## src/rtl/serial_frame_deserializer_if.sv

```systemverilog
// Bundle between a serial frame source and serial_frame_deserializer.
// master = source/consumer side, slave = deserializer side.
interface serial_frame_deserializer_if #(
   parameter int WIDTH            = 8,
   parameter int LANES            = 1,
   parameter int FRAME_SIZE_WIDTH = 8
);
   logic                        start;
   logic [FRAME_SIZE_WIDTH-1:0] framesize;
   logic [LANES-1:0]            serial;
   logic                        serial_valid;
   logic                        word_ready;
   logic [WIDTH-1:0]            parallel;
   logic                        word_valid;
   logic                        complete;
   logic                        busy;
   logic                        overrun;
   logic                        crc_error;

   modport master (
      output start, framesize, serial, serial_valid, word_ready,
      input  parallel, word_valid, complete, busy, overrun, crc_error
   );

   modport slave (
      input  start, framesize, serial, serial_valid, word_ready,
      output parallel, word_valid, complete, busy, overrun, crc_error
   );
endinterface

```

## src/rtl/serial_frame_deserializer.sv

```systemverilog
// Multi-lane frame-aware serial-to-parallel converter with a one-entry valid/ready output register.
// Optional per-lane CRC16-CCITT trailer check is enabled by defining SERIAL_CRC16_EN.
module serial_frame_deserializer #(
   parameter int WIDTH            = 8,
   parameter int LANES            = 1,
   parameter int FRAME_SIZE_WIDTH = 8
) (
   input  logic                        Clock,
   input  logic                        Reset,
   input  logic                        Enable,
   serial_frame_deserializer_if.slave  bus
);
   localparam int BCW = $clog2(WIDTH + 1);
   localparam int SW  = (WIDTH > LANES) ? (WIDTH - LANES) : 1;

`ifdef SERIAL_CRC16_EN
   typedef enum logic [1:0] {IDLE, RECEIVE, CRC, DONE} state_t;
`else
   typedef enum logic [1:0] {IDLE, RECEIVE, DONE} state_t;
`endif

   state_t                      state_reg, state_next;
   logic [BCW-1:0]              bit_cnt_reg;
   logic [FRAME_SIZE_WIDTH-1:0] word_cnt_reg;
   logic [FRAME_SIZE_WIDTH-1:0] framesize_reg;
   logic [SW-1:0]               shift_reg;
   logic [WIDTH-1:0]            shift_next;
   logic [WIDTH-1:0]            parallel_reg;
   logic                        word_valid_reg;
   logic                        overrun_reg;
   logic                        complete_reg;
   logic                        crc_error_reg;
   logic                        start_accept;
   logic                        rx_beat;
   logic                        word_full;
   logic                        last_word;

   assign start_accept = Enable && (state_reg == IDLE) && bus.start;
   assign rx_beat      = Enable && (state_reg == RECEIVE) && bus.serial_valid;
   assign word_full    = rx_beat && (bit_cnt_reg == BCW'(WIDTH - LANES));
   assign last_word    = (FRAME_SIZE_WIDTH'(word_cnt_reg + FRAME_SIZE_WIDTH'(1)) == framesize_reg);

   // Newest lane group enters at the bottom, so the first group ends up in the MSBs.
   generate
      if (LANES >= WIDTH) begin : g_shift_full
         assign shift_next = bus.serial;
      end else begin : g_shift_part
         assign shift_next = {shift_reg, bus.serial};
      end
   endgenerate

`ifdef SERIAL_CRC16_EN
   logic [3:0]       crc_cnt_reg;
   logic             crc_beat;
   logic             crc_last;
   logic [LANES-1:0] lane_mismatch;

   assign crc_beat = Enable && (state_reg == CRC) && bus.serial_valid;
   assign crc_last = crc_beat && (crc_cnt_reg == 4'd15);

   generate
      for (genvar gi = 0; gi < LANES; gi++) begin : g_lane_crc
         logic [15:0] calc_reg, rx_reg, calc_next, rx_next;

         assign calc_next = {calc_reg[14:0], 1'b0} ^
                            ((calc_reg[15] ^ bus.serial[gi]) ? 16'h1021 : 16'h0000);
         assign rx_next   = {rx_reg[14:0], bus.serial[gi]};
         // rx_next already holds the final trailer bit when crc_last is evaluated.
         assign lane_mismatch[gi] = (rx_next != calc_reg);

         always_ff @(posedge Clock or posedge Reset) begin
            if (Reset) begin
               calc_reg <= '0;
               rx_reg   <= '0;
            end else if (start_accept) begin
               calc_reg <= '0;
               rx_reg   <= '0;
            end else begin
               if (rx_beat)  calc_reg <= calc_next;
               if (crc_beat) rx_reg   <= rx_next;
            end
         end
      end
   endgenerate

   always_ff @(posedge Clock or posedge Reset) begin
      if (Reset) begin
         crc_cnt_reg   <= '0;
         crc_error_reg <= 1'b0;
      end else if (start_accept) begin
         crc_cnt_reg   <= '0;
         crc_error_reg <= 1'b0;
      end else if (!Enable) begin
         crc_cnt_reg   <= '0;
      end else if (crc_beat) begin
         crc_cnt_reg <= crc_cnt_reg + 4'd1;
         if (crc_last) crc_error_reg <= |lane_mismatch;
      end
   end
`else
   assign crc_error_reg = 1'b0;
`endif

   always_ff @(posedge Clock or posedge Reset) begin
      if (Reset) state_reg <= IDLE;
      else       state_reg <= state_next;
   end

   always_comb begin
      state_next = state_reg;
      if (!Enable) begin
         state_next = IDLE;
      end else begin
         case (state_reg)
            IDLE:    if (bus.start) state_next = (bus.framesize == '0) ? DONE : RECEIVE;
`ifdef SERIAL_CRC16_EN
            RECEIVE: if (word_full && last_word) state_next = CRC;
            CRC:     if (crc_last) state_next = DONE;
`else
            RECEIVE: if (word_full && last_word) state_next = DONE;
`endif
            DONE:    state_next = IDLE;
            default: state_next = IDLE;
         endcase
      end
   end

   always_comb begin
      bus.busy       = (state_reg != IDLE);
      bus.complete   = complete_reg;
      bus.parallel   = parallel_reg;
      bus.word_valid = word_valid_reg;
      bus.overrun    = overrun_reg;
      bus.crc_error  = crc_error_reg;
   end

   // complete is registered off DONE so it lands one cycle after the final word appears.
   always_ff @(posedge Clock or posedge Reset) begin
      if (Reset) begin
         bit_cnt_reg    <= '0;
         word_cnt_reg   <= '0;
         framesize_reg  <= '0;
         shift_reg      <= '0;
         parallel_reg   <= '0;
         word_valid_reg <= 1'b0;
         overrun_reg    <= 1'b0;
         complete_reg   <= 1'b0;
      end else begin
         complete_reg <= Enable && (state_reg == DONE);
         if (!Enable) begin
            bit_cnt_reg    <= '0;
            shift_reg      <= '0;
            word_valid_reg <= 1'b0;
         end else begin
            if (start_accept) begin
               framesize_reg <= bus.framesize;
               bit_cnt_reg   <= '0;
               word_cnt_reg  <= '0;
               overrun_reg   <= 1'b0;
            end else if (rx_beat) begin
               shift_reg <= shift_next[SW-1:0];
               if (word_full) begin
                  bit_cnt_reg  <= '0;
                  word_cnt_reg <= word_cnt_reg + FRAME_SIZE_WIDTH'(1);
               end else begin
                  bit_cnt_reg <= bit_cnt_reg + BCW'(LANES);
               end
            end

            if (word_full) begin
               parallel_reg   <= shift_next;
               word_valid_reg <= 1'b1;
               if (word_valid_reg && !bus.word_ready) overrun_reg <= 1'b1;
            end else if (word_valid_reg && bus.word_ready) begin
               word_valid_reg <= 1'b0;
            end
         end
      end
   end
endmodule

```

## src/flat_wrapper.sv

```systemverilog
// flat-port wrapper written by rule: the top's interface ports become plain ports
module serial_frame_deserializer_flat 
#(
   parameter int WIDTH            = 8,
   parameter int LANES            = 1,
   parameter int FRAME_SIZE_WIDTH = 8
)
  (Clock, Reset, Enable, bus_start, bus_framesize, bus_serial, bus_serial_valid, bus_word_ready, bus_parallel, bus_word_valid, bus_complete, bus_busy, bus_overrun, bus_crc_error);
  serial_frame_deserializer_if #(.WIDTH(WIDTH), .LANES(LANES), .FRAME_SIZE_WIDTH(FRAME_SIZE_WIDTH)) bus_i ();
  input  logic Clock;
  input  logic Reset;
  input  logic Enable;
  input wire logic [$bits(bus_i.start)-1:0] bus_start;
  input wire logic [$bits(bus_i.framesize)-1:0] bus_framesize;
  input wire logic [$bits(bus_i.serial)-1:0] bus_serial;
  input wire logic [$bits(bus_i.serial_valid)-1:0] bus_serial_valid;
  input wire logic [$bits(bus_i.word_ready)-1:0] bus_word_ready;
  output wire logic [$bits(bus_i.parallel)-1:0] bus_parallel;
  output wire logic [$bits(bus_i.word_valid)-1:0] bus_word_valid;
  output wire logic [$bits(bus_i.complete)-1:0] bus_complete;
  output wire logic [$bits(bus_i.busy)-1:0] bus_busy;
  output wire logic [$bits(bus_i.overrun)-1:0] bus_overrun;
  output wire logic [$bits(bus_i.crc_error)-1:0] bus_crc_error;
  assign bus_i.start = bus_start;
  assign bus_i.framesize = bus_framesize;
  assign bus_i.serial = bus_serial;
  assign bus_i.serial_valid = bus_serial_valid;
  assign bus_i.word_ready = bus_word_ready;
  assign bus_parallel = bus_i.parallel;
  assign bus_word_valid = bus_i.word_valid;
  assign bus_complete = bus_i.complete;
  assign bus_busy = bus_i.busy;
  assign bus_overrun = bus_i.overrun;
  assign bus_crc_error = bus_i.crc_error;
  serial_frame_deserializer #(.WIDTH(WIDTH), .LANES(LANES), .FRAME_SIZE_WIDTH(FRAME_SIZE_WIDTH)) u_core (.Clock(Clock), .Reset(Reset), .Enable(Enable), .bus(bus_i));
endmodule
```

## config.mk

```make
export PLATFORM = ihp-sg13g2
export DESIGN_NAME = serial_frame_deserializer_flat
export DESIGN_NICKNAME = d
export VERILOG_FILES = /design/src/rtl/serial_frame_deserializer_if.sv /design/src/rtl/serial_frame_deserializer.sv /design/src/flat_wrapper.sv
export SDC_FILE = /design/constraint.sdc
export NUM_CORES = 1
export LEC_CHECK = 0
export BUFFER_PORTS_ARGS = -buffer_cell sg13g2_buf_2
export CELL_PAD_IN_SITES_DETAIL_PLACEMENT = 0
export CELL_PAD_IN_SITES_GLOBAL_PLACEMENT = 1
export CORE_MARGIN = 20
export CORE_UTILIZATION = 30
export DETAILED_ROUTE_END_ITERATION = 16
export GPL_TIMING_DRIVEN = 1
export HOLD_SLACK_MARGIN = 0.15
export PLACE_DENSITY_LB_ADDON = 0.15
export RECOVER_POWER = 25
export SKIP_CTS_REPAIR_TIMING = 1
export SLEW_MARGIN = 5
export SYNTH_ARGS = -nofsm -noshare
export SYNTH_HDL_FRONTEND = slang
export SYNTH_SLANG_ARGS = --single-unit
```

## constraint.sdc

```tcl
create_clock -name Clock -period 1.6 [get_ports Clock]
set_input_delay 0.32 -clock Clock [delete_from_list [all_inputs] [get_ports Clock]]
set_output_delay 0.32 -clock Clock [all_outputs]
set_load 0.02 [all_outputs]
```

## ihp-sg13g2_excerpts/config.mk

```make
# Excerpt of ihp-sg13g2/config.mk
# A value set with ?= is a default, which the design's own settings replace.
export DONT_USE_CELLS += \
sg13g2_lgcp_1 \
sg13g2_sighold \
sg13g2_slgcp_1 \
sg13g2_dfrbp_2
export MIN_ROUTING_LAYER    ?= Metal2
export MAX_ROUTING_LAYER    ?= Metal5
```

## ihp-sg13g2_excerpts/tech.lef

```lef
# Excerpt of ihp-sg13g2/lef/sg13g2_tech.lef
LAYER Metal2
  TYPE ROUTING ;
  DIRECTION VERTICAL ;
  PITCH 0.48 ;
  WIDTH 0.20 ;
END Metal2
LAYER Metal3
  TYPE ROUTING ;
  DIRECTION HORIZONTAL ;
  PITCH 0.42 ;
  WIDTH 0.20 ;
END Metal3
LAYER Metal4
  TYPE ROUTING ;
  DIRECTION VERTICAL ;
  PITCH 0.48 ;
  WIDTH 0.20 ;
END Metal4
LAYER Metal5
  TYPE ROUTING ;
  DIRECTION HORIZONTAL ;
  PITCH 0.42 ;
  WIDTH 0.20 ;
END Metal5
# Excerpt of ihp-sg13g2/lef/sg13g2_stdcell.lef
SITE CoreSite
  CLASS CORE ;
  SIZE 0.48 BY 3.78 ;
END CoreSite
```

## ihp-sg13g2_excerpts/setRC.tcl

```tcl
# Excerpt of ihp-sg13g2/setRC.tcl
# Resistance in kohm and capacitance in pF, per um of wire. Final timing uses extracted values instead.
set_layer_rc -layer Metal2 -resistance 2.53519E-03 -capacitance 1.69121E-04
set_layer_rc -layer Metal3 -resistance 1.54329E-03 -capacitance 1.82832E-04
set_layer_rc -layer Metal4 -resistance 6.31424E-04 -capacitance 1.66454E-04
set_layer_rc -layer Metal5 -resistance 6.84051E-04 -capacitance 8.57431E-05
set_wire_rc -signal -resistance 2.07259E-03 -capacitance 1.73072E-04
set_wire_rc -clock -resistance 2.48603E-03 -capacitance 1.44812E-04
```

## ihp-sg13g2_excerpts/cells.lib

```liberty
/* An excerpt, not the whole library; the values are those that the flow read. It holds, for a
   selection of cell families, the type with the most total area after synthesis of the first run.
   It also covers part of the worst setup path after layout of the first run. Delay tables are given
   for some arcs of that path, cut to the rows and columns near its slews and loads. Of an arc's
   conditions, only those that set its delay on the path are kept. Everything else is left out. */
/* ihp-sg13g2/lib/sg13g2_stdcell_typ_1p20V_25C.lib */
library (sg13g2_stdcell_typ_1p20V_25C) {
  delay_model : table_lookup;
  capacitive_load_unit (1,pf);
  leakage_power_unit : "1pW";
  time_unit : "1ns";
  voltage_unit : "1V";
  nom_temperature : 25;
  nom_voltage : 1.2;
  operating_conditions (sg13g2_stdcell_typ_1p20V_25C) {
    process : 1;
    temperature : 25;
    voltage : 1.2;
  }
  lu_table_template (TIMING_DELAY_7x7ds1) {
    variable_1 : input_net_transition;
    variable_2 : total_output_net_capacitance;
  }
  cell (sg13g2_a21o_1) {
    area : 12.7008;
    pin (X) {
      direction : "output";
      function : "((A1*A2)+B1)";
      timing () {
        related_pin : "A1";
        timing_sense : positive_unate;
        timing_type : combinational;
        when : "!B1";
        cell_rise (TIMING_DELAY_7x7ds1) {
          index_1 ("0.0186, 0.0966, 0.174");
          index_2 ("0.001, 0.0234, 0.039");
          values ( \
            "0.0807687, 0.15146, 0.195473", \
            "0.116643, 0.187459, 0.231451", \
            "0.142067, 0.214006, 0.258032" \
          );
        }
      }
    }
    pin (A1) {
      direction : "input";
      capacitance : 0.00271758;
    }
    pin (A2) {
      direction : "input";
      capacitance : 0.00280734;
    }
    pin (B1) {
      direction : "input";
      capacitance : 0.00263163;
    }
  }
  cell (sg13g2_dfrbpq_1) {
    area : 48.9888;
    cell_leakage_power : 510.516;
    pin (Q) {
      direction : "output";
      function : "IQ";
      timing () {
        related_pin : "CLK";
        timing_sense : non_unate;
        timing_type : rising_edge;
        cell_rise (TIMING_DELAY_7x7ds1) {
          index_1 ("0.0186, 0.0966");
          index_2 ("0.0234, 0.039");
          values ( \
            "0.221556, 0.264872", \
            "0.259702, 0.303134" \
          );
        }
      }
    }
    pin (CLK) {
      direction : "input";
      capacitance : 0.00276968;
    }
    pin (D) {
      direction : "input";
      capacitance : 0.00141962;
    }
    pin (RESET_B) {
      direction : "input";
      capacitance : 0.00508666;
    }
    ff (IQ,IQN) {
      clear : "RESET_B'";
      clocked_on : "CLK";
      next_state : "D";
    }
  }
  cell (sg13g2_mux2_1) {
    area : 18.144;
    cell_leakage_power : 246.339;
    pin (X) {
      direction : "output";
      function : "(!S*A0)+(S*A1)";
    }
    pin (A0) {
      direction : "input";
      capacitance : 0.00278055;
    }
    pin (A1) {
      direction : "input";
      capacitance : 0.00288461;
    }
    pin (S) {
      direction : "input";
      capacitance : 0.00505031;
    }
  }
  cell (sg13g2_nand3_1) {
    area : 9.072;
    pin (Y) {
      direction : "output";
      function : "!(A*B*C)";
      timing () {
        related_pin : "B";
        timing_sense : negative_unate;
        timing_type : combinational;
        cell_fall (TIMING_DELAY_7x7ds1) {
          index_1 ("0.0966, 0.174");
          index_2 ("0.0234, 0.039");
          values ( \
            "0.223065, 0.316535", \
            "0.254611, 0.349713" \
          );
        }
      }
    }
    pin (A) {
      direction : "input";
      capacitance : 0.00287977;
    }
    pin (B) {
      direction : "input";
      capacitance : 0.00300949;
    }
    pin (C) {
      direction : "input";
      capacitance : 0.00297917;
    }
  }
  cell (sg13g2_nor3_1) {
    area : 9.072;
    pin (Y) {
      direction : "output";
      function : "!(A+B+C)";
      timing () {
        related_pin : "A";
        timing_sense : negative_unate;
        timing_type : combinational;
        cell_rise (TIMING_DELAY_7x7ds1) {
          index_1 ("0.174, 0.3294");
          index_2 ("0.001, 0.0234");
          values ( \
            "0.117871, 0.324683", \
            "0.138629, 0.36402" \
          );
        }
      }
      timing () {
        related_pin : "C";
        timing_sense : negative_unate;
        timing_type : combinational;
        cell_rise (TIMING_DELAY_7x7ds1) {
          index_1 ("0.0186, 0.0966");
          index_2 ("0.001, 0.0234");
          values ( \
            "0.05497, 0.255903", \
            "0.079928, 0.28532" \
          );
        }
      }
    }
    pin (A) {
      direction : "input";
      capacitance : 0.00301098;
    }
    pin (B) {
      direction : "input";
      capacitance : 0.00302226;
    }
    pin (C) {
      direction : "input";
      capacitance : 0.00289876;
    }
  }
  cell (sg13g2_o21ai_1) {
    area : 9.072;
    cell_leakage_power : 126.64;
    pin (Y) {
      direction : "output";
      function : "!((A1+A2)*B1)";
    }
    pin (A1) {
      direction : "input";
      capacitance : 0.00337155;
    }
    pin (A2) {
      direction : "input";
      capacitance : 0.0033406;
    }
    pin (B1) {
      direction : "input";
      capacitance : 0.00320963;
    }
  }
  cell (sg13g2_xnor2_1) {
    area : 14.5152;
    pin (Y) {
      direction : "output";
      function : "!(A^B)";
      timing () {
        related_pin : "A";
        timing_sense : non_unate;
        timing_type : combinational;
        cell_fall (TIMING_DELAY_7x7ds1) {
          index_1 ("0.174, 0.3294");
          index_2 ("0.001, 0.0234");
          values ( \
            "0.0959418, 0.212407", \
            "0.121883, 0.265173" \
          );
        }
      }
    }
    pin (A) {
      direction : "input";
      capacitance : 0.00562179;
    }
    pin (B) {
      direction : "input";
      capacitance : 0.00508831;
    }
  }
}
```

The excerpt's cells in the synthesized netlist of the first run
{"cell": "dfrbpq_1", "count": 40, "area_um2": 1959.6}
{"cell": "mux2_1", "count": 23, "area_um2": 417.3}
{"cell": "o21ai_1", "count": 15, "area_um2": 136.1}
{"cell": "xnor2_1", "count": 6, "area_um2": 87.1}
{"cell": "nand3_1", "count": 7, "area_um2": 63.5}
{"cell": "nor3_1", "count": 4, "area_um2": 36.3}
{"cell": "a21o_1", "count": 2, "area_um2": 25.4}
{"cell": "other types (22)", "count": 88, "area_um2": 847.3}
{"cell": "all cells", "count": 185, "area_um2": 3572.5}

Slew, load and delay along the final worst setup path of the first run
With extracted wires. A load is pins plus wire; the timer also models wire resistance, so a delay can differ from the table's value at that load.
{"block": "layout_launch", "path_kind": "reg-to-reg", "launch_clk_at_ns": 0.2231}
{"cell": "dfrbpq_1", "arc": "CLK -> Q", "edges": "rise -> rise", "wire_delay_in_ns": 0.0000, "in_slew_ns": 0.0423, "fanout": 7, "output_load_pF": 0.0271, "cell_delay_ns": 0.2433, "out_arrival_ns": 0.4664}
{"cell": "nand3_1", "arc": "B -> Y", "edges": "rise -> fall", "wire_delay_in_ns": 0.0003, "in_slew_ns": 0.1158, "fanout": 8, "output_load_pF": 0.0327, "cell_delay_ns": 0.2861, "out_arrival_ns": 0.7528}
{"cell": "nor3_1", "arc": "A -> Y", "edges": "fall -> rise", "wire_delay_in_ns": 0.0008, "in_slew_ns": 0.2847, "fanout": 3, "output_load_pF": 0.0148, "cell_delay_ns": 0.2680, "out_arrival_ns": 1.0216}
{"cell": "xnor2_1", "arc": "A -> Y", "edges": "rise -> fall", "wire_delay_in_ns": 0.0001, "in_slew_ns": 0.2346, "fanout": 1, "output_load_pF": 0.0064, "cell_delay_ns": 0.1367, "out_arrival_ns": 1.1584}
{"cell": "nor3_1", "arc": "C -> Y", "edges": "fall -> rise", "wire_delay_in_ns": 0.0001, "in_slew_ns": 0.0769, "fanout": 2, "output_load_pF": 0.0079, "cell_delay_ns": 0.1363, "out_arrival_ns": 1.2948}
{"cell": "a21o_1", "arc": "A1 -> X", "edges": "rise -> rise", "wire_delay_in_ns": 0.0000, "in_slew_ns": 0.1378, "fanout": 1, "output_load_pF": 0.0020, "cell_delay_ns": 0.1334, "out_arrival_ns": 1.4282}
{"block": "layout_capture", "arrival_time_ns": 1.4282, "required_time_ns": 1.7128, "slack_ns": 0.2846}

==> results of run 1 <==
through the flow:
| step | total power (µW) | cells | setup WS (ns) |
|---|---|---|---|
| CTS | 2020 | 223 | 0.308 |
| global placement | 1590 | 214 | 0.229 |
| global route | 2070 | 223 | 0.183 |
| detailed placement | 1590 | 214 | 0.179 |
| floorplan | 1540 | 185 | 0.376 |
| finish | 2000 | 223 | 0.285 |
power groups by stage:
| stage | logic (µW) | clock network, µW | registers, µW |
|---|---|---|---|
| floorplan | 100 | 0 | 1440 |
| global placement | 134 | 0 | 1450 |
| detailed placement | 136 | 0 | 1450 |
| CTS | 136 | 445 | 1440 |
| global route | 150 | 481 | 1440 |
| finish | 133 | 426 | 1440 |
routing by layer:
| layer | wire length [µm] | GRT usage |
|---|---|---|
| Metal2 | 3180 | 0.0952 |
| Metal3 | 2860 | 0.0700 |
| Metal4 | 65 | 0 |
| Metal5 | 0 | 0 |
layout by cell type (no fill, tap or decap):
cell type  synthesis  routed
dfrbpq_1          40      40
buf_2              1      27
mux2_1            23      23
nand2_1           15      15
o21ai_1           15      15
buf_1              4      13
nor2_1            12      12
buf_4              4       9
and2_1             8       8
nand3_1            7       7
a21oi_1            6       6
xnor2_1            6       6
inv_1              5       5
nand3b_1           5       5
or2_1              4       4
nor3_1             4       4
nor4_1             4       4
nand2b_1           3       3
nand4_1            3       3
nor2b_1            2       2
and3_1             2       2
xor2_1             2       2
a221oi_1           2       2
a21o_1             2       2
nor3_2             1       1
or4_1              1       1
a22oi_1            1       1
tielo              1       1
final cells by class:
cell class | instances | share of cell area
Sequential cell | 40 | 0.503
Timing Repair Buffer | 40 | 0.0870
Clock buffer | 9 | 0.0335
Multi-Input combinational cell | 128 | 0.368
Inverter | 5 | 0.00698
Tie cell | 1 | 0.00186
final timing paths:
path | start | slack, ns | end
worst max-delay path | u_core.word_cnt_reg[1] | 0.28 | u_core.state_reg[1]
worst min-delay path | u_core.bit_cnt_reg[3] | 0.28 | u_core.bit_cnt_reg[3]
worst max register to register | u_core.word_cnt_reg[1] | 0.28 | u_core.state_reg[1]
worst min register to register | u_core.bit_cnt_reg[3] | 0.28 | u_core.bit_cnt_reg[3]
max in group asynchronous | Reset | 0.73 | u_core.bus.overrun
min in group asynchronous | Reset | 0.42 | u_core.bus.parallel[1]
kinds of logic (layout without fill, tap and decap cells):
| kind of cell | after synthesis | in the layout | synth area share |
|---|---|---|---|
| and+or+nand+nor | 71 | 71 | 0.181 |
| DFF | 40 | 40 | 0.549 |
| other | 1 | 1 | 0.00203 |
| AOI/OAI and AO/OA | 26 | 26 | 0.0716 |
| buffers and inverters | 16 | 54 | 0.0477 |
| muxes | 23 | 23 | 0.117 |
| xor gates and xnor gates | 8 | 8 | 0.0325 |
worst min-delay path, stage by stage, from the launching register on:
cell and delay (ns):
dfrbpq_1 0.18, nand3_1 0.04, a21oi_1 0.03
==> impl_metrics.env, run 1 <==
export IMPL_outcome="complete, no violations"
export IMPL_core_um2=11500
export IMPL_layout_drive_gt1_share=0.166
export IMPL_grt_pass1_wl_um=9780
export IMPL_syn_area_um2=3570
export IMPL_worst_clock_skew_ns=0.00589
export IMPL_layout_nets=240
export IMPL_gr_total_overflow=0
export IMPL_crit_cells=5
export IMPL_grt_max_degree=9
export IMPL_whs_ns=0.280
export IMPL_p_seq_frac=0.720
export IMPL_antenna_found_initial=0
export IMPL_cp_top_family="simple AND/OR/NAND/NOR gates"
export IMPL_worstSetupPathType="reg -> reg"
export IMPL_via_per_inst=6.42
export IMPL_clock_sink_count=40
export IMPL_via_count=1431
export IMPL_ys_flop_type="dfrbpq_1"
export IMPL_htreeDepth=3
export IMPL_worstHoldPathCells=2
export IMPL_dieArea_um2=22200
export IMPL_p_per_area_nw_per_um2=512
export IMPL_ff_latch_area_um2=1960
export IMPL_die_h_um=149
export IMPL_crit_chain="nand3_1 -> nor3_1 -> xnor2_1 -> nor3_1 -> a21o_1"
export IMPL_dpl_instance_area_um2=3770
export IMPL_drtAntennaViolNets=0
export IMPL_clockRootBuffer="buf_4"
export IMPL_ios=28
export IMPL_critPathCaptureType="flop"
export IMPL_reg2reg_depth=5
export IMPL_setup_violations=0
export IMPL_antenna_cells=0
export IMPL_slew_headroom=0.886
export IMPL_wirelength_um=6110
export IMPL_cp_max_fo=8
export IMPL_fin_util=0.338
export IMPL_clk_latency_ns=0.22
export IMPL_cpMostUsedCell="nor3_1"
export IMPL_synth_top_cell_by_area="dfrbpq_1"
export IMPL_fin_area_um2=3900
export IMPL_cp_required_ns=1.71
export IMPL_synth_most_common_cell="dfrbpq_1"
export IMPL_multi_input_area_um2=1440
export IMPL_max_stage_delay_ns=0.29
export IMPL_min_period_ns=1.32
export IMPL_vdd_drop_max_v=0.00444
export IMPL_critPathLaunchType="flop"
export IMPL_drt_pass1_iter_count=4
export IMPL_hp_class="reg -> reg"
export IMPL_internal_power_uw=1680
export IMPL_clk_path_buf_depth=2
export IMPL_path_buf_inv=0
export IMPL_ys_ff_latch=40
export IMPL_taps=0
export IMPL_p_comb_frac=0.067
export IMPL_fmax_ghz=0.760
export IMPL_syn_inst=185
export IMPL_worstMarginPinSlew_ns=0.285
export IMPL_drc_errors=0
export IMPL_cp_arrival_ns=1.43
export IMPL_finalCritPeriodShare=0.822
export IMPL_n_fill_cell=762
export IMPL_place_gp_congestion=0.468
export IMPL_rows=28
export IMPL_area_growth_synth_to_final_pct=9.14
export IMPL_start_util=0.310
export IMPL_grt_pass1_vias=1534
export IMPL_fanout_violations=0
export IMPL_power_frac_clock=0.213
export IMPL_ys_types=29
export IMPL_maxCapViolations=0
export IMPL_drv_slew=0
export IMPL_clk_pin_slew_ns=0.04
export IMPL_synth_area_top_cells="dfrbpq_1 55%, mux2_1 12%, o21ai_1 3.8%"
export IMPL_grt_usage=0.0406
export IMPL_synth_common_cells="40 x dfrbpq_1, 23 x mux2_1, 15 x nand2_1, 15 x o21ai_1, 12 x nor2_1"
export IMPL_synth_warnings=1
export IMPL_synth_nets=200
export IMPL_drt_iter0_drc=38
export IMPL_cp_slowest_cell="nand3_1"
export IMPL_leakagePower_uw=0.490
export IMPL_rsz0062_at_grt="no"
export IMPL_fp_dieW_um=149
export IMPL_cts_tree="built"
export IMPL_dp_hpwl_um=4760
export IMPL_synth_top_area_frac=0.549
export IMPL_post_drt_wl_per_cell_um=27.4
export IMPL_swShare=0.156
export IMPL_p_sw_uw=312
export IMPL_port_buffers=26
export IMPL_hold_viol=0
export IMPL_synth_seq_area_share=0.549
export IMPL_setup_tns_ns=0
export IMPL_syn_area_per_cell_um2=19.3
export IMPL_cts_buffers=9
Note: power is estimated with default switching activity, not from simulation.
==> run 2: changes to the inputs <==
==> constraint.sdc (replaced) <==
create_clock -name Clock -period 1.3 [get_ports Clock]
set_input_delay 0.26 -clock Clock [delete_from_list [all_inputs] [get_ports Clock]]
set_output_delay 0.26 -clock Clock [all_outputs]
set_load 0.02 [all_outputs]
==> impl_metrics.env, run 2 (synthesized netlist as in run 1, its figures left out) <==
export IMPL_outcome="complete, no violations"
export IMPL_cts_tree="built"
export IMPL_antenna_found_initial=0
export IMPL_critPathLaunchType="flop"
export IMPL_clock_sink_count=40
export IMPL_start_util=0.310
export IMPL_cts_buffers=9
export IMPL_area_growth_synth_to_final_pct=12.6
export IMPL_holdPathEnd="u_core.framesize_reg[4]"
export IMPL_rsz0062_at_grt="no"
export IMPL_grt_usage=0.0418
export IMPL_worstHoldPathCells=2
export IMPL_min_period_ns=1.18
export IMPL_drtAntennaViolNets=0
export IMPL_r2r_start="u_core.word_cnt_reg[1]"
export IMPL_slew_headroom=0.909
export IMPL_ios=28
export IMPL_port_buffers=26
export IMPL_mostFrequentLayoutCells="39 x dfrbpq_1, 27 x buf_2, 26 x buf_1"
export IMPL_cp_max_fo=6
export IMPL_post_drt_wl_per_cell_um=26.2
export IMPL_n_fill_cell=765
export IMPL_dieArea_um2=22200
export IMPL_grt_pass1_vias=1523
export IMPL_antenna_cells=0
export IMPL_worstHoldStart="bus_framesize[4]"
export IMPL_leakagePower_uw=0.482
export IMPL_clockRootBuffer="buf_4"
export IMPL_cp_required_ns=1.40
export IMPL_drv_slew=0
export IMPL_finalNonFillerCells=238
export IMPL_worst_clock_skew_ns=0.00404
export IMPL_worstMarginPinSlew_ns=0.229
export IMPL_r2r_end="u_core.state_reg[1]"
export IMPL_via_count=1433
export IMPL_p_per_area_nw_per_um2=612
export IMPL_dp_cells=227
export IMPL_place_gp_congestion=0.468
export IMPL_drc_errors=0
export IMPL_finalCritPeriodShare=0.911
export IMPL_clk_path_buf_depth=2
export IMPL_fp_dieW_um=149
export IMPL_reg2reg_depth=7
export IMPL_layout_nets=255
export IMPL_grt_max_degree=9
export IMPL_final_common_cell="dfrbpq_1"
export IMPL_gr_total_overflow=0
export IMPL_fmax_ghz=0.844
export IMPL_via_per_inst=6.02
export IMPL_hp_class="in -> reg"
export IMPL_drt_pass1_iter_count=4
export IMPL_worstSetupPathType="reg -> reg"
export IMPL_drt_iter0_drc=66
export IMPL_taps=0
export IMPL_rows=28
export IMPL_clk_latency_ns=0.22
export IMPL_htreeDepth=3
export IMPL_critPathCaptureType="flop"
export IMPL_grt_pass1_wl_um=10100
export IMPL_maxCapViolations=0
export IMPL_hold_viol=0
export IMPL_wirelength_um=6240
export IMPL_setup_violations=0
export IMPL_die_h_um=149
export IMPL_fanout_violations=0
export IMPL_vdd_drop_max_v=0.00722
export IMPL_cp_arrival_ns=1.29
export IMPL_layout_drive_gt1_share=0.172
export IMPL_core_um2=11500
export IMPL_clk_pin_slew_ns=0.04
export IMPL_r2r_setup_slack_ns=0.12
export IMPL_setup_tns_ns=0
export IMPL_dp_hpwl_um=5020
## run 2: stage by stage
stage	instance area, µm²	util	hold slack (ns)	setup WS, ns	total power, µW
2_1_floorplan	3570	-	0.251	0.136	1900
3_3_place_gp	3900	0.338	0.264	0.0260	1960
3_5_place_dp	3900	0.338	0.274	0.0173	1970
4_1_cts	4030	0.349	0.224	0.00115	2490
5_1_grt	4020	0.349	0.216	0.000254	2550
6_report	4020	0.349	0.239	0.116	2460
## run 2: critical path, stage by stage, from the launching register on
cell and delay, ns:
dfrbpq_1 0.19, buf_1 0.13, and3_2 0.20, xnor2_1 0.10, a21oi_1 0.07, a221oi_1 0.13, buf_2 0.14, a21o_1 0.11
## run 2: cell type report
cell class,count,area (µm²),share of cell area
sequential,40,1960,0.487
inverter,5,27.2,0.00676
clock buffer,9,131,0.0325
multi-input combinational,128,1440,0.357
timing repair buffer,55,463,0.115
tie,1,7.26,0.00180
## run 2: where the power goes
part | total (µW) | internal, µW | switching (µW)
combinational | 170 | 90.1 | 80.2
clock | 523 | 254 | 268
sequential | 1770 | 1730 | 35.7
## run 2: worst max path at each step
| stage | startpoint | cells past startpoint | end |
|---|---|---|---|
| 2_1_floorplan | Reset | 1 | u_core.bit_cnt_reg[0] |
| 3_3_place_gp | u_core.word_cnt_reg[0] | 6 | u_core.state_reg[1] |
| 3_5_place_dp | u_core.word_cnt_reg[0] | 6 | u_core.state_reg[1] |
| 4_1_cts | u_core.word_cnt_reg[0] | 6 | u_core.state_reg[1] |
| 5_1_grt | u_core.word_cnt_reg[0] | 7 | u_core.state_reg[1] |
| 6_report | u_core.word_cnt_reg[1] | 7 | u_core.state_reg[1] |
## run 2: metal layers
layer / vias to the layer above / GRT usage / routed length, µm
Metal2: 635 / 0.105 / 3350
Metal1: 778 / - / -
Metal3: 20 / 0.0667 / 2790
Metal4: 0 / 0 / 101
Metal5: - / 0 / 0
==> run 3: changes to the inputs <==
--- a/config.mk
+++ b/config.mk
@@ -10,6 +10,7 @@
 export CELL_PAD_IN_SITES_GLOBAL_PLACEMENT = 1
 export CORE_MARGIN = 20
 export CORE_UTILIZATION = 30
+export CTS_BUF_LIST = sg13g2_buf_16
 export DETAILED_ROUTE_END_ITERATION = 16
 export GPL_TIMING_DRIVEN = 1
 export HOLD_SLACK_MARGIN = 0.15
==> impl_metrics.env, run 3 (synthesized netlist as in run 1, its figures left out) <==
export IMPL_drt_iter0_drc=62
export IMPL_totalPowerFinal_uw=3340
export IMPL_clk_pin_slew_ns=0.02
export IMPL_antenna_found_initial=0
export IMPL_hold_viol=0
export IMPL_drv_slew=0
export IMPL_cts_buffers=9
export IMPL_p_comb_frac=0.051
export IMPL_cp_top_family="compound AO/OA/AOI/OAI gates"
export IMPL_taps=0
export IMPL_power_frac_clock=0.417
export IMPL_vdd_drop_max_v=0.00896
export IMPL_dp_cells=227
export IMPL_clk_path_buf_depth=2
export IMPL_setup_violations=0
export IMPL_max_stage_delay_ns=0.20
export IMPL_worstMarginPinSlew_ns=0.231
export IMPL_metal4_length_um=79
export IMPL_setup_slack_ns=0.127
export IMPL_fp_dieW_um=149
export IMPL_grt_usage=0.0421
export IMPL_grt_pass1_vias=1530
export IMPL_fin_util=0.373
export IMPL_internal_power_uw=2840
export IMPL_drtAntennaViolNets=0
export IMPL_start_util=0.310
export IMPL_swShare=0.151
export IMPL_clockRootBuffer="buf_16"
export IMPL_metal3WireLength_um=2730
export IMPL_hp_class="reg -> reg"
export IMPL_rsz0062_at_grt="no"
export IMPL_crit_chain="buf_1 -> and3_2 -> xnor2_1 -> a21oi_1 -> a221oi_1 -> buf_2 -> a21o_1"
export IMPL_cp_required_ns=1.34
export IMPL_post_place_ws_ns=0.0173
export IMPL_fanout_violations=0
export IMPL_fmax_ghz=0.852
export IMPL_slew_headroom=0.908
export IMPL_top_layer="Metal4"
export IMPL_drt_pass1_iter_count=4
export IMPL_area_growth_synth_to_final_pct=20.5
export IMPL_cp_max_fo=6
export IMPL_via_per_inst=6.03
export IMPL_clk_latency_ns=0.16
export IMPL_die_h_um=149
export IMPL_finalCritPeriodShare=0.903
export IMPL_layout_drive_gt1_share=0.160
export IMPL_mostFrequentLayoutCells="40 x dfrbpq_1, 29 x buf_1, 23 x mux2_1, 23 x buf_2, 15 x o21ai_1"
export IMPL_p_seq_frac=0.532
export IMPL_path_buf_inv=2
export IMPL_post_drt_wl_per_cell_um=26.5
export IMPL_antenna_cells=0
export IMPL_final_common_cell="dfrbpq_1"
export IMPL_place_gp_congestion=0.468
export IMPL_p_per_area_nw_per_um2=777
export IMPL_rows=28
export IMPL_wl_metal2_um=3510
export IMPL_leakagePower_uw=0.474
export IMPL_clock_sink_count=40
export IMPL_cts_tree="built"
export IMPL_cp_arrival_ns=1.21
export IMPL_grt_max_degree=9
export IMPL_gr_total_overflow=0
export IMPL_maxCapViolations=0
export IMPL_min_period_ns=1.17
export IMPL_htreeDepth=3
export IMPL_worst_clock_skew_ns=0.00252
export IMPL_dieArea_um2=22200
export IMPL_wirelength_um=6320
export IMPL_critPathLaunchType="flop"
export IMPL_port_buffers=26
export IMPL_cp_slowest_cell="and3_2"
export IMPL_worstSetupPathType="reg -> reg"
export IMPL_outcome="complete, no violations"
export IMPL_grt_pass1_wl_um=10200
export IMPL_ios=28
export IMPL_p_sw_uw=506
export IMPL_critPathCaptureType="flop"
export IMPL_via_count=1435
export IMPL_dp_hpwl_um=5020
export IMPL_finalNonFillerCells=238
export IMPL_core_um2=11500
export IMPL_drc_errors=0
export IMPL_layout_nets=255
-- run 3: changes by cell type in the layout (fill, tap and decap cells not counted) --
cell / change
buf_1: +3
dfrbpq_1: +1
buf_2: -4
nand2_2: +1
nand2_1: -1
buf_16: +9
dfrbpq_2: -1
buf_4: -8
-- run 3: path summary, 6_finish.rpt --
| path | start | endpoint | slack [ns] | cells after the start |
|---|---|---|---|---|
| max | u_core.word_cnt_reg[1] | u_core.state_reg[1] | 0.13 | 7 |
| min | u_core.state_reg[0] | u_core.bus.complete | 0.27 | 1 |
| max reg2reg | u_core.word_cnt_reg[1] | u_core.state_reg[1] | 0.13 | 7 |
| min reg2reg | u_core.state_reg[0] | u_core.bus.complete | 0.27 | 1 |
| max in group asynchronous | Reset | u_core.framesize_reg[2] | 0.42 | 4 |
| min in group asynchronous | Reset | u_core.shift_reg[5] | 0.43 | 2 |
-- run 3: final cells by class --
type / count / area [µm²]
Inverter: 5 / 27.2
Multi-Input combinational cell: 128 / 1440
Timing Repair Buffer: 55 / 463
Clock buffer: 9 / 408
Tie cell: 1 / 7.26
Fill cell: 738 / 7230
Sequential cell: 40 / 1960
-- run 3: stage by stage --
step	setup TNS (ns)	hold slack, ns	instance area (µm²)
after global placement	0	0.264	3900
after CTS	-0.00812	0.276	4300
after detailed placement	0	0.274	3900
after floorplan	0	0.251	3570
final	0	0.271	4300
after global routing	0	0.280	4300
-- run 3: per-layer routing --
metal	track usage	vias to the layer above
Metal1	-	779
Metal2	0.107	639
Metal3	0.0660	17
Metal4	0	0
Metal5	0	-
-- run 3: power by group through the flow --
| stage | clock network [µW] | logic [µW] | registers (µW) |
|---|---|---|---|
| 2_1_floorplan | 0 | 123 | 1780 |
| 3_3_place_gp | 0 | 172 | 1790 |
| 3_5_place_dp | 0 | 177 | 1790 |
| 4_1_cts | 1410 | 178 | 1780 |
| 5_1_grt | 1450 | 192 | 1780 |
| 6_report | 1390 | 172 | 1780 |
